**config.mk**
```make
export PLATFORM = asap7
export DESIGN_NAME = cdc_handshake_ctrl
export DESIGN_NICKNAME = d
export VERILOG_FILES = /design/src/rtl/cdc_pkg.sv /design/src/rtl/en_sync_chain.sv /design/src/rtl/cdc_handshake_ctrl.sv
export SDC_FILE = /design/constraint.sdc
export NUM_CORES = 1
export LEC_CHECK = 0
export BUFFER_PORTS_ARGS = -buffer_cell BUFx2_ASAP7_75t_R
export CAP_MARGIN = 40
export CORE_UTILIZATION = 46
export CORNER = WC
export CTS_CLUSTER_SIZE = 30
export DETAILED_ROUTE_END_ITERATION = 8
export PLACE_DENSITY = 0.75
export SETUP_SLACK_MARGIN = 30.0
export SLEW_MARGIN = 20
export SYNTH_ARGS = -nofsm -noshare
export SYNTH_HDL_FRONTEND = slang
export SYNTH_SLANG_ARGS = --single-unit
export TNS_END_PERCENT = 5
```
**constraint.sdc**
```tcl
# times in ps, capacitances in fF
create_clock -name CLK -period 355 [get_ports CLK]
set_input_delay 53.25 -clock CLK [delete_from_list [all_inputs] [get_ports CLK]]
set_output_delay 53.25 -clock CLK [all_outputs]
set_load 5 [all_outputs]
```
**src/rtl/cdc_pkg.sv**
```systemverilog
// Shared definitions for the destination-side CDC handshake controller:
// FSM state encodings and default widths.
package cdc_pkg;

    typedef enum logic [1:0] {
        IDLE         = 2'b00,
        WAIT_ACCEPT  = 2'b01,
        WAIT_RELEASE = 2'b10
    } cdc_state_e;

    localparam int DEF_NUM_STAGES = 2;
    localparam int DEF_BUS_WIDTH  = 8;
    localparam int DEF_CNT_WIDTH  = 8;

endpackage

```
**src/rtl/en_sync_chain.sv**
```systemverilog
// Single-bit flop chain that brings the asynchronous source request into the
// destination clock domain. Output is the last stage.
module en_sync_chain #(
    parameter int NUM_STAGES = 2
) (
    input  logic i_clk,
    input  logic i_rst_n,
    input  logic i_async,
    output logic o_sync
);

    logic [NUM_STAGES-1:0] r_chain;

    always_ff @(posedge i_clk) begin
        if (!i_rst_n) begin
            r_chain <= '0;
        end else begin
            r_chain <= {r_chain[NUM_STAGES-2:0], i_async};
        end
    end

    assign o_sync = r_chain[NUM_STAGES-1];

endmodule

```
**src/rtl/cdc_handshake_ctrl.sv**
```systemverilog
// Destination-domain controller for a 4-phase REQ/ACK multi-bit transfer:
// synchronizes BUS_EN, captures the quasi-static bus once, hands it out with VALID/READY, returns ACK.
module cdc_handshake_ctrl
    import cdc_pkg::*;
#(
    parameter int NUM_STAGES = DEF_NUM_STAGES,
    parameter int BUS_WIDTH  = DEF_BUS_WIDTH,
    parameter int CNT_WIDTH  = DEF_CNT_WIDTH
) (
    input  logic                 CLK,
    input  logic                 RST,
    input  logic [BUS_WIDTH-1:0] UNSYNC_BUS,
    input  logic                 BUS_EN,
    output logic [BUS_WIDTH-1:0] SYNC_BUS,
    output logic                 DATA_VALID,
    input  logic                 DATA_READY,
    output logic                 SYNC_ACK,
    output logic                 PROTO_ERR,
    output logic [CNT_WIDTH-1:0] XFER_CNT,
    output cdc_state_e           DBG_STATE
);

    localparam logic [CNT_WIDTH-1:0] CNT_ONE = {{(CNT_WIDTH-1){1'b0}}, 1'b1};

    // Consumer handshake: a word transfers on every cycle where DATA_VALID and
    // DATA_READY are both high; DATA_VALID never drops without that acceptance
    // and SYNC_BUS is stable while DATA_VALID is high.

    logic                 w_en_s;
    logic                 w_rise;
    logic                 w_accept;

    logic                 r_en_prev;
    cdc_state_e           r_state;
    logic [BUS_WIDTH-1:0] r_sync_bus;
    logic                 r_valid;
    logic                 r_ack;
    logic                 r_err;
    logic [CNT_WIDTH-1:0] r_cnt;

    cdc_state_e           w_state_nxt;
    logic [BUS_WIDTH-1:0] w_bus_nxt;
    logic                 w_valid_nxt;
    logic                 w_ack_nxt;
    logic                 w_err_nxt;
    logic [CNT_WIDTH-1:0] w_cnt_nxt;

    en_sync_chain #(
        .NUM_STAGES (NUM_STAGES)
    ) u_en_sync (
        .i_clk   (CLK),
        .i_rst_n (RST),
        .i_async (BUS_EN),
        .o_sync  (w_en_s)
    );

    assign w_rise   = w_en_s & ~r_en_prev;
    assign w_accept = r_valid & DATA_READY;

    always_ff @(posedge CLK) begin
        if (!RST) begin
            r_en_prev <= 1'b0;
        end else begin
            r_en_prev <= w_en_s;
        end
    end

    always_ff @(posedge CLK) begin
        if (!RST) begin
            r_state    <= IDLE;
            r_sync_bus <= '0;
            r_valid    <= 1'b0;
            r_ack      <= 1'b0;
            r_err      <= 1'b0;
            r_cnt      <= '0;
        end else begin
            r_state    <= w_state_nxt;
            r_sync_bus <= w_bus_nxt;
            r_valid    <= w_valid_nxt;
            r_ack      <= w_ack_nxt;
            r_err      <= w_err_nxt;
            r_cnt      <= w_cnt_nxt;
        end
    end

    always_comb begin
        w_state_nxt = r_state;
        w_bus_nxt   = r_sync_bus;
        w_valid_nxt = r_valid;
        w_ack_nxt   = r_ack;
        w_err_nxt   = r_err;
        w_cnt_nxt   = r_cnt;

        case (r_state)
            IDLE: begin
                // The bus is sampled directly: the source keeps it stable while BUS_EN is high.
                if (w_rise) begin
                    w_bus_nxt   = UNSYNC_BUS;
                    w_valid_nxt = 1'b1;
                    w_state_nxt = WAIT_ACCEPT;
                end
            end
            WAIT_ACCEPT: begin
                if (!w_en_s) begin
                    w_err_nxt = 1'b1;
                end
                if (w_accept) begin
                    w_valid_nxt = 1'b0;
                    w_ack_nxt   = 1'b1;
                    w_cnt_nxt   = r_cnt + CNT_ONE;
                    w_state_nxt = WAIT_RELEASE;
                end
            end
            WAIT_RELEASE: begin
                if (!w_en_s) begin
                    w_ack_nxt   = 1'b0;
                    w_state_nxt = IDLE;
                end
            end
            default: begin
                // Illegal encoding: recover exactly as from reset.
                w_state_nxt = IDLE;
                w_bus_nxt   = '0;
                w_valid_nxt = 1'b0;
                w_ack_nxt   = 1'b0;
                w_err_nxt   = 1'b0;
                w_cnt_nxt   = '0;
            end
        endcase
    end

    assign SYNC_BUS   = r_sync_bus;
    assign DATA_VALID = r_valid;
    assign SYNC_ACK   = r_ack;
    assign PROTO_ERR  = r_err;
    assign XFER_CNT   = r_cnt;
    assign DBG_STATE  = r_state;

endmodule

```
==> results of run 1 <==
[flip-flops by register name, indices dropped and copies added (netlist names)]
| register | count |
|---|---|
| PROTO_ERR | 1 |
| DATA_VALID | 1 |
| DBG_STATE | 2 |
| SYNC_ACK | 1 |
| SYNC_BUS | 8 |
| u_en_sync.r_chain | 2 |
| r_en_prev | 1 |
| XFER_CNT | 8 |
[power breakdown]
| part | switching, uW | internal, uW | total [uW] |
|---|---|---|---|
| clock network | 17.2 | 6.88 | 24.1 |
| logic | 7.14 | 6.44 | 13.8 |
| registers | 0.705 | 64.7 | 65.4 |
[worst min-delay path, delay by kind of cell]
| family | cells | cell delay [ps] |
|---|---|---|
| simple gates | 1 | 27 |
| buf+inv | 2 | 48 |
[metal layers]
metal  wire (um)  vias to the layer above  part of all wire  track usage
M7             0                        -                 0            0
M6             0                        0                 0            0
M5            22                        0             0.086       0.0354
M4            25                       25             0.098       0.0240
M3           117                       67              0.46        0.107
M2            90                      523              0.35        0.109
M1             -                      449                 -            -
[synth_stat cells, drive strengths merged]
library cell	n
AND2	17
AND3	6
AO21	4
AO22	8
AO32	1
AOI21	1
AOI211	1
BUF	2
DFFHQN	24
INV	24
NAND2	3
NOR2	4
NOR3	1
OA21	2
OAI21	2
OR2	1
OR3	4
OR4	5
XNOR2	2
[stage by stage]
| stage | setup WS, ps | instances |
|---|---|---|
| after global routing | 18.8 | 196 |
| after detailed placement | 34.3 | 189 |
| after global placement | 35.4 | 189 |
| after floorplan | 12.8 | 112 |
| after CTS | 27.4 | 194 |
| final | 26.3 | 196 |
[path summary, 6_finish.rpt]
kind | startpoint | endpoint | slack, ps | cells after the start
max | DBG_STATE[0] | XFER_CNT[5] | 26 | 4
min | BUS_EN | u_en_sync.r_chain[0] | 27 | 3
max reg2reg | DBG_STATE[0] | XFER_CNT[5] | 26 | 4
min reg2reg | u_en_sync.r_chain[0] | u_en_sync.r_chain[1] | 73 | 1
[kinds of logic (layout without fill, tap and decap cells)]
logic type                Yosys count  count (layout)  share of synthesized area
DFF                                24              24                      0.480
buffers and inverters              26              70                     0.0870
xor gates and xnor gates            2               2                     0.0220
and+or+nand+nor                    41              41                      0.256
AOI/OAI and AO/OA                  19              19                      0.155
[repair_timing]
| action | in CTS | in global routing |
|---|---|---|
| hold buffers | 0 | 1 |
| setup endpoints to repair | 4 | 17 |
| pin swaps | 0 | 0 |
| hold endpoints to repair | 0 | 1 |
| resized for setup | 5 | 4 |
| setup buffers | 2 | 1 |
| gates cloned | 0 | 0 |
[cells in the final DEF, fill, tap and decap left out]
cell type and instances:
OR4x1 5, AO32x1 1, AO22x1 8, NOR2x1 4
NOR3x1 1, AO21x2 1, AOI211x1 1, AO21x1 3
INVx2 1, NAND2x1 3, AND2x2 17, BUFx4f 1
INVx1 22, AOI21x1 1, XNOR2x2 2, DFFHQNx1 24
OR3x1 4, OA21x2 2, BUFx3 4, OAI21x1 2
OR2x2 1, AND3x1 6, BUFx2 41, INVx3 1
[area by class of cell]
cell class / count / area share
well taps: 40 / 0.0613
clock buffers: 3 / 0.0115
flip-flops and latches: 24 / 0.368
multi-input cells: 62 / 0.332
repair buffers: 43 / 0.170
inverters: 24 / 0.0575
==> results_dict.tcl, run 1 <==
set metrics [dict create \
    setup_viol 0 \
    max_cap_violations 0 \
    syn_area_um2 14.6 \
    via_per_inst 5.43 \
    yosys.area.top_type "DFFHQNx1" \
    num_antenna_cells 0 \
    wirelength_um 255 \
    final.fill_count 164 \
    hpwl_um 201 \
    fin_nets 170 \
    tns_ps 0 \
    max_slew.worst_pin.slew_ps 86.5 \
    leakagePower_uw 0.261 \
    slowest_stage "DFFHQNx1" \
    min_path_type "input port to flip-flop" \
    cts_tree "built" \
    cts-root-buf "BUFx2" \
    ys_seq_elements 24 \
    coreArea_um2 30.0 \
    cp_num_buf_inv 0 \
    overflow 0 \
    htreeDepth 1 \
    drc 0 \
    cts_buffer_depth 2 \
    stdcell_area_um2 19.0 \
    dr.pass1.iters 2 \
    path_max_fanout 4 \
    io_buffers 32 \
    fmax_mhz 3040 \
    dieArea_um2 58.2 \
    dpl-instance-area_um2 18.4 \
    area_growth_pct 30.5 \
    layout-drive-gt1-share 0.455 \
    arrival_ps 381 \
    antenna_left 0 \
    grt_max_degree 14 \
    fin_crit_sh 0.926 \
    cts.sinks 24 \
    pin_count 33 \
    end_kind "flip-flop" \
    yosysWarnings 1 \
    synthDistinctLibCells 21 \
    status "complete, no violations" \
    rows 20 \
    ys_top_cells_by_area "DFFHQNx1, AND2x2, AO22x1" \
    finalHoldViolCount 0 \
    crit_chain "OR4x1 > OR4x1 > XNOR2x2 > AND2x2" \
    required_ps 408 \
    drt_iter0_markers 12 \
    register_area_um2 7.00 \
    via_count 1064 \
    ir_drop_mv 3.43 \
    crit_family "simple AND/OR/NAND/NOR gates" \
    cp-start-kind "flip-flop" \
    multi_input_area_um2 6.31 \
    gr-usage-all-layers 0.0558 \
    syn_inst 112 \
    yosysSeqAreaShare 0.480 \
    finalCoreUtilization 0.633 \
    die_y_um 7.63 \
    report.final.slew_viol_count 0 \
    synth_top_area_share 0.480 \
    hold_slack_ps 27.5 \
    period_needed_ps 329 \
    finalClockSkew_ps 6.76 \
    relSlewSlack 0.730 \
    rsz0062_at_grt "yes" \
    path_clk_slew_ps 58 \
    start_util 0.485 \
    power_uw 103 \
    grt_pass1_vias 1058 \
    grt_pass1_wl_um 425 \
    p_per_area_nw_per_um2 5430 \
    cts_buffers 3 \
    avgSynthCellArea_um2 0.130 \
    wire_per_inst_um 1.30 \
    max_stage_delay_ps 94 \
    cp_common_cell "OR4x1" \
    crit_type "flip-flop to flip-flop" \
    routabilityCongestion 0.487 \
    syn_nets 124 \
    insertion_delay_ps 71 \
    die_x_um 7.63 \
]
No activity file was read; power rests on OpenSTA's default activity.
==> run 2, diff against run 1 <==
--- a/config.mk
+++ b/config.mk
@@ -11,7 +11,7 @@
 export CORNER = WC
 export CTS_CLUSTER_SIZE = 30
 export DETAILED_ROUTE_END_ITERATION = 8
-export PLACE_DENSITY = 0.75
+export PLACE_DENSITY_LB_ADDON = 0.12
 export SETUP_SLACK_MARGIN = 30.0
 export SLEW_MARGIN = 20
 export SYNTH_ARGS = -nofsm -noshare
==> run 2 against run 1 <==
Utilization is 0.44 points lower. Non-clock buffer count decreased by 2. Routed wire length decreased by 2.7%. Die area unchanged. Register-to-register slack got worse by 4 ps. Clock power increased by 20%. Hold slack lost 2.4 ps. Power rose by 4.3%. Sequential power is essentially flat. First-iteration DRC count is 42% higher. Clock skew grew 1.4 ps. Critical endpoint unchanged. Critical path type unchanged. Sequential share of layout area rose by 0.26 points.
==> results_dict.tcl, run 2 (synthesis results as in run 1) <==
set metrics [dict create \
    pin_count 33 \
    wirelength_um 248 \
    via_per_inst 5.37 \
    hold_slack_ps 25.0 \
    crit_family "simple AND/OR/NAND/NOR gates" \
    dr.pass1.iters 2 \
    grt_pass1_vias 991 \
    cp_common_cell "OR4x1" \
    final_cell_mix "BUFx2, DFFHQNx1, INVx1" \
    drc 0 \
    path_max_fanout 4 \
    fmax_mhz 3010 \
    final.fill_count 187 \
    antenna_left 0 \
    rr_worst_depth 4 \
    layout-drive-gt1-share 0.445 \
    cts_tree "built" \
    overflow 0 \
    min_path_type "input port to flip-flop" \
    r2r_slack_ps 22 \
    num_antenna_cells 0 \
    grt_pass1_wl_um 415 \
    die_x_um 7.63 \
    wire_per_inst_um 1.27 \
    crit_chain "OR4x1 > OR4x1 > XNOR2x2 > AND2x2" \
    insertion_delay_ps 72 \
    max_stage_delay_ps 94 \
    startpoint "DBG_STATE[0]" \
    crit_type "flip-flop to flip-flop" \
    start_util 0.485 \
    leakagePower_uw 0.255 \
    routed-wl-m4_um 18 \
    path_clk_slew_ps 63 \
    max_cap_violations 0 \
    final_common_cell "BUFx2" \
    htreeDepth 1 \
    rsz0062_at_grt "yes" \
    path_depth 4 \
    finalCoreUtilization 0.629 \
    p_per_area_nw_per_um2 5710 \
    wl_m2_um 109 \
    worst_slack_ps 22.5 \
    r2r_end "XFER_CNT[5]" \
    report.final.slew_viol_count 0 \
    coreArea_um2 30.0 \
    io_buffers 32 \
    cts-root-buf "BUFx2" \
    finalClockSkew_ps 8.15 \
    r2r-start "DBG_STATE[0]" \
    setup_viol 0 \
    status "complete, no violations" \
    hpwl_um 200 \
    highest-signal-layer "M5" \
    gr-usage-all-layers 0.0540 \
    relSlewSlack 0.723 \
    end_kind "flip-flop" \
    die_y_um 7.63 \
    ir_drop_mv 4.33 \
    fin_nets 168 \
    area_growth_pct 29.6 \
    cp-start-kind "flip-flop" \
    tns_ps 0 \
    cp_num_buf_inv 0 \
    pre_cts_ws_ps 24.7 \
    max_slew.worst_pin.slew_ps 88.8 \
    required_ps 415 \
    cp-endpoint "XFER_CNT[5]" \
    multi_input_area_um2 6.31 \
    fin_crit_sh 0.937 \
    via_count 1048 \
    slowest_stage "DFFHQNx1" \
    routabilityCongestion 0.492 \
    finalHoldViolCount 0 \
    dieArea_um2 58.2 \
    cts_buffers 3 \
    grt_max_degree 14 \
    register_area_um2 7.00 \
    arrival_ps 392 \
    cts_buffer_depth 2 \
    period_needed_ps 333 \
    m3_length_um 103 \
    rows 20 \
    cts.sinks 24 \
    drt_iter0_markers 17 \
]
[run 2: cell types whose count changed in the layout (fill, tap and decap cells not counted), sizes merged]
cell	change
BUF	-1
[run 2: metal layers]
metal / global-route usage / up-vias
M1: - / 446
M2: 0.123 / 531
M3: 0.0949 / 49
M4: 0.0247 / 22
M5: 0.0245 / 0
M6: 0 / 0
M7: 0 / -
[run 2: how the worst min path moves through the flow]
stage                               startpoint              endpoint  slack, ps  cells after the start
after detailed placement  u_en_sync.r_chain[0]  u_en_sync.r_chain[1]         74                      1
after floorplan                            RST           XFER_CNT[0]         56                      1
final                                   BUS_EN  u_en_sync.r_chain[0]         25                      3
after CTS                               BUS_EN  u_en_sync.r_chain[0]         23                      3
after global routing                    BUS_EN  u_en_sync.r_chain[0]         18                      3
after global placement    u_en_sync.r_chain[0]  u_en_sync.r_chain[1]         73                      1
[run 2: area by class of cell]
| class | instances | share of cell area |
|---|---|---|
| inverter | 24 | 0.0563 |
| tap | 40 | 0.0617 |
| sequential | 24 | 0.370 |
| timing repair buffer | 41 | 0.160 |
| clock buffer | 4 | 0.0177 |
| multi-input combinational | 62 | 0.334 |
[run 2: timing repair]
item                                   4_1_cts  5_1_grt
pin swaps                                    0        3
setup buffers                                2        0
hold buffers                                 1        0
setup endpoints to repair                   12       17
endpoints found under the hold margin        1        0
gates resized for setup                      3        0
[run 2: power by group]
group | internal, uW | leakage (uW) | switching [uW]
registers | 64.7 | 0.0618 | 0.694
logic | 6.24 | 0.188 | 6.97
clock network | 10.8 | 0.00471 | 18.1
total | 81.7 | 0.255 | 25.8
[run 2: worst register-to-register path, stage by stage, from the launching register on]
cell,delay [ps]
DFFHQNx1,94
OR4x1,68
OR4x1,80
XNOR2x2,51
AND2x2,28
[run 2: per-stage QoR]
stage / power, uW / area [um2] / cells
2_1_floorplan: 77.3 / 14.6 / 112
3_3_place_gp: 81.1 / 18.3 / 188
3_5_place_dp: 81.2 / 18.3 / 188
4_1_cts: 109 / 18.9 / 195
5_1_grt: 111 / 18.9 / 195
6_report: 108 / 18.9 / 195
==> run 3, diff against run 2 <==
--- a/config.mk
+++ b/config.mk
@@ -12,6 +12,7 @@
 export CTS_CLUSTER_SIZE = 30
 export DETAILED_ROUTE_END_ITERATION = 8
 export PLACE_DENSITY_LB_ADDON = 0.12
+export REMOVE_ABC_BUFFERS = 1
 export SETUP_SLACK_MARGIN = 30.0
 export SLEW_MARGIN = 20
 export SYNTH_ARGS = -nofsm -noshare
==> run 3 against run 2 <==
Via count fell by 2.0%. Sequential power hardly changed. Largest cell class unchanged. Non-clock buffer count stayed put. Critical path depth unchanged. Fmax shrank 0.24%. Clock-buffer cell count did not move. Highest routed layer unchanged. Cell count did not move. Sequential share of layout area is essentially flat. Cell area barely moved. First-iteration DRC count increased by 29%. Sequential cell count is the same.
==> results_dict.tcl, run 3 (synthesis results as in run 1) <==
set metrics [dict create \
    drt_iter0_markers 22 \
    pin_count 33 \
    grt_max_degree 14 \
    cts_tree "built" \
    use_m3 0.104 \
    tns_ps 0 \
    dr.pass1.iters 2 \
    die_y_um 7.63 \
    report.final.slew_viol_count 0 \
    ir_drop_mv 3.35 \
    comb_power_share 0.124 \
    required_ps 409 \
    end_kind "flip-flop" \
    cts_buffers 3 \
    num_antenna_cells 0 \
    io_buffers 32 \
    min_path_type "input port to flip-flop" \
    start_util 0.485 \
    path_max_fanout 4 \
    layout-drive-gt1-share 0.445 \
    gr-usage-all-layers 0.0547 \
    cp-start-kind "flip-flop" \
    finalClockSkew_ps 6.62 \
    via_count 1027 \
    wirelength_um 254 \
    worst_slack_ps 21.7 \
    htreeDepth 1 \
    internal_power_uw 81.7 \
    pre_cts_ws_ps 27.1 \
    drc 0 \
    hold_slack_ps 25.4 \
    r2r_slack_ps 22 \
    via_per_inst 5.27 \
    finalHoldViolCount 0 \
    wire_per_inst_um 1.30 \
    fmax_mhz 3000 \
    arrival_ps 387 \
    cts.sinks 24 \
    grt_pass1_vias 1064 \
    dpl-instance-area_um2 18.3 \
    setup_viol 0 \
    max_slew.worst_pin.slew_ps 87.3 \
    swShare 0.241 \
    final.fill_count 171 \
    path_clk_slew_ps 61 \
    coreArea_um2 30.0 \
    status "complete, no violations" \
    relSlewSlack 0.727 \
    final_cell_mix "BUFx2, DFFHQNx1, INVx1" \
    stdcell_area_um2 18.9 \
    overflow 0 \
    insertion_delay_ps 72 \
    cts-root-buf "BUFx2" \
    grt_busiest_layer "M2" \
    crit_type "flip-flop to flip-flop" \
    final_common_cell "BUFx2" \
    pwr-share-clk 0.270 \
    fin_nets 168 \
    dieArea_um2 58.2 \
    antenna_left 0 \
    die_x_um 7.63 \
    power_frac_seq 0.606 \
    power_switching_uw 26.1 \
    routabilityCongestion 0.527 \
    cts_buffer_depth 2 \
    leakagePower_uw 0.256 \
    rows 20 \
    period_needed_ps 333 \
    p_per_area_nw_per_um2 5710 \
    fin_crit_sh 0.939 \
    hpwl_um 201 \
    area_growth_pct 29.7 \
    grt_pass1_wl_um 418 \
    rsz0062_at_grt "yes" \
    grt_use_m2 0.110 \
    grtUsagem4 0.0290 \
    max_cap_violations 0 \
]
## run 3: routing by layer
metal | vias to the layer above | wire length [um]
M1 | 446 | -
M2 | 507 | 99
M3 | 52 | 117
M4 | 22 | 23
M5 | 0 | 14
M6 | 0 | 0
M7 | - | 0
## run 3: cell type report
class	instances	area [um2]	area share
Sequential cell	24	7.00	0.370
Multi-Input combinational cell	62	6.31	0.334
Timing Repair Buffer	41	3.03	0.160
Tap cell	40	1.17	0.0617
Inverter	24	1.06	0.0563
Clock buffer	4	0.335	0.0177
## run 3: repair_timing
action                                  in CTS  in global routing
pin swaps                                    2                  0
endpoints found under the setup margin      12                 18
hold endpoints to repair                     1                  0
gates resized for setup                      2                  2
setup buffers                                1                  1
hold buffers                                 1                  0
## run 3: power by group through the flow
stage / Sequential [uW] / Combinational, uW / Clock, uW
floorplan: 68.3 / 8.35 / 0
global placement: 68.1 / 13.0 / 0
detailed placement: 68.1 / 13.1 / 0
CTS: 65.4 / 13.4 / 29.6
global route: 65.6 / 14.1 / 31.7
finish: 65.4 / 13.4 / 29.1
## run 3: worst max-delay path, cell delays in order (launching register included)
cell	delay, ps
DFFHQNx1	92
OR4x1	67
OR4x1	77
XNOR2x2	50
AND2x2	27
## run 3: worst paths after layout
check,startpoint,endpoint,depth (start not counted)
setup reg to reg,DBG_STATE[0],XFER_CNT[5],4
hold / removal,BUS_EN,u_en_sync.r_chain[0],3
hold reg to reg,u_en_sync.r_chain[0],u_en_sync.r_chain[1],1
setup / recovery,DBG_STATE[0],XFER_CNT[5],4
## run 3: metrics by stage
step	utilization	total power (uW)	cells
6_report	0.630	108	195
3_5_place_dp	0.609	81.2	188
2_1_floorplan	-	76.6	110
5_1_grt	0.630	111	195
3_3_place_gp	0.609	81.1	188
4_1_cts	0.626	108	194
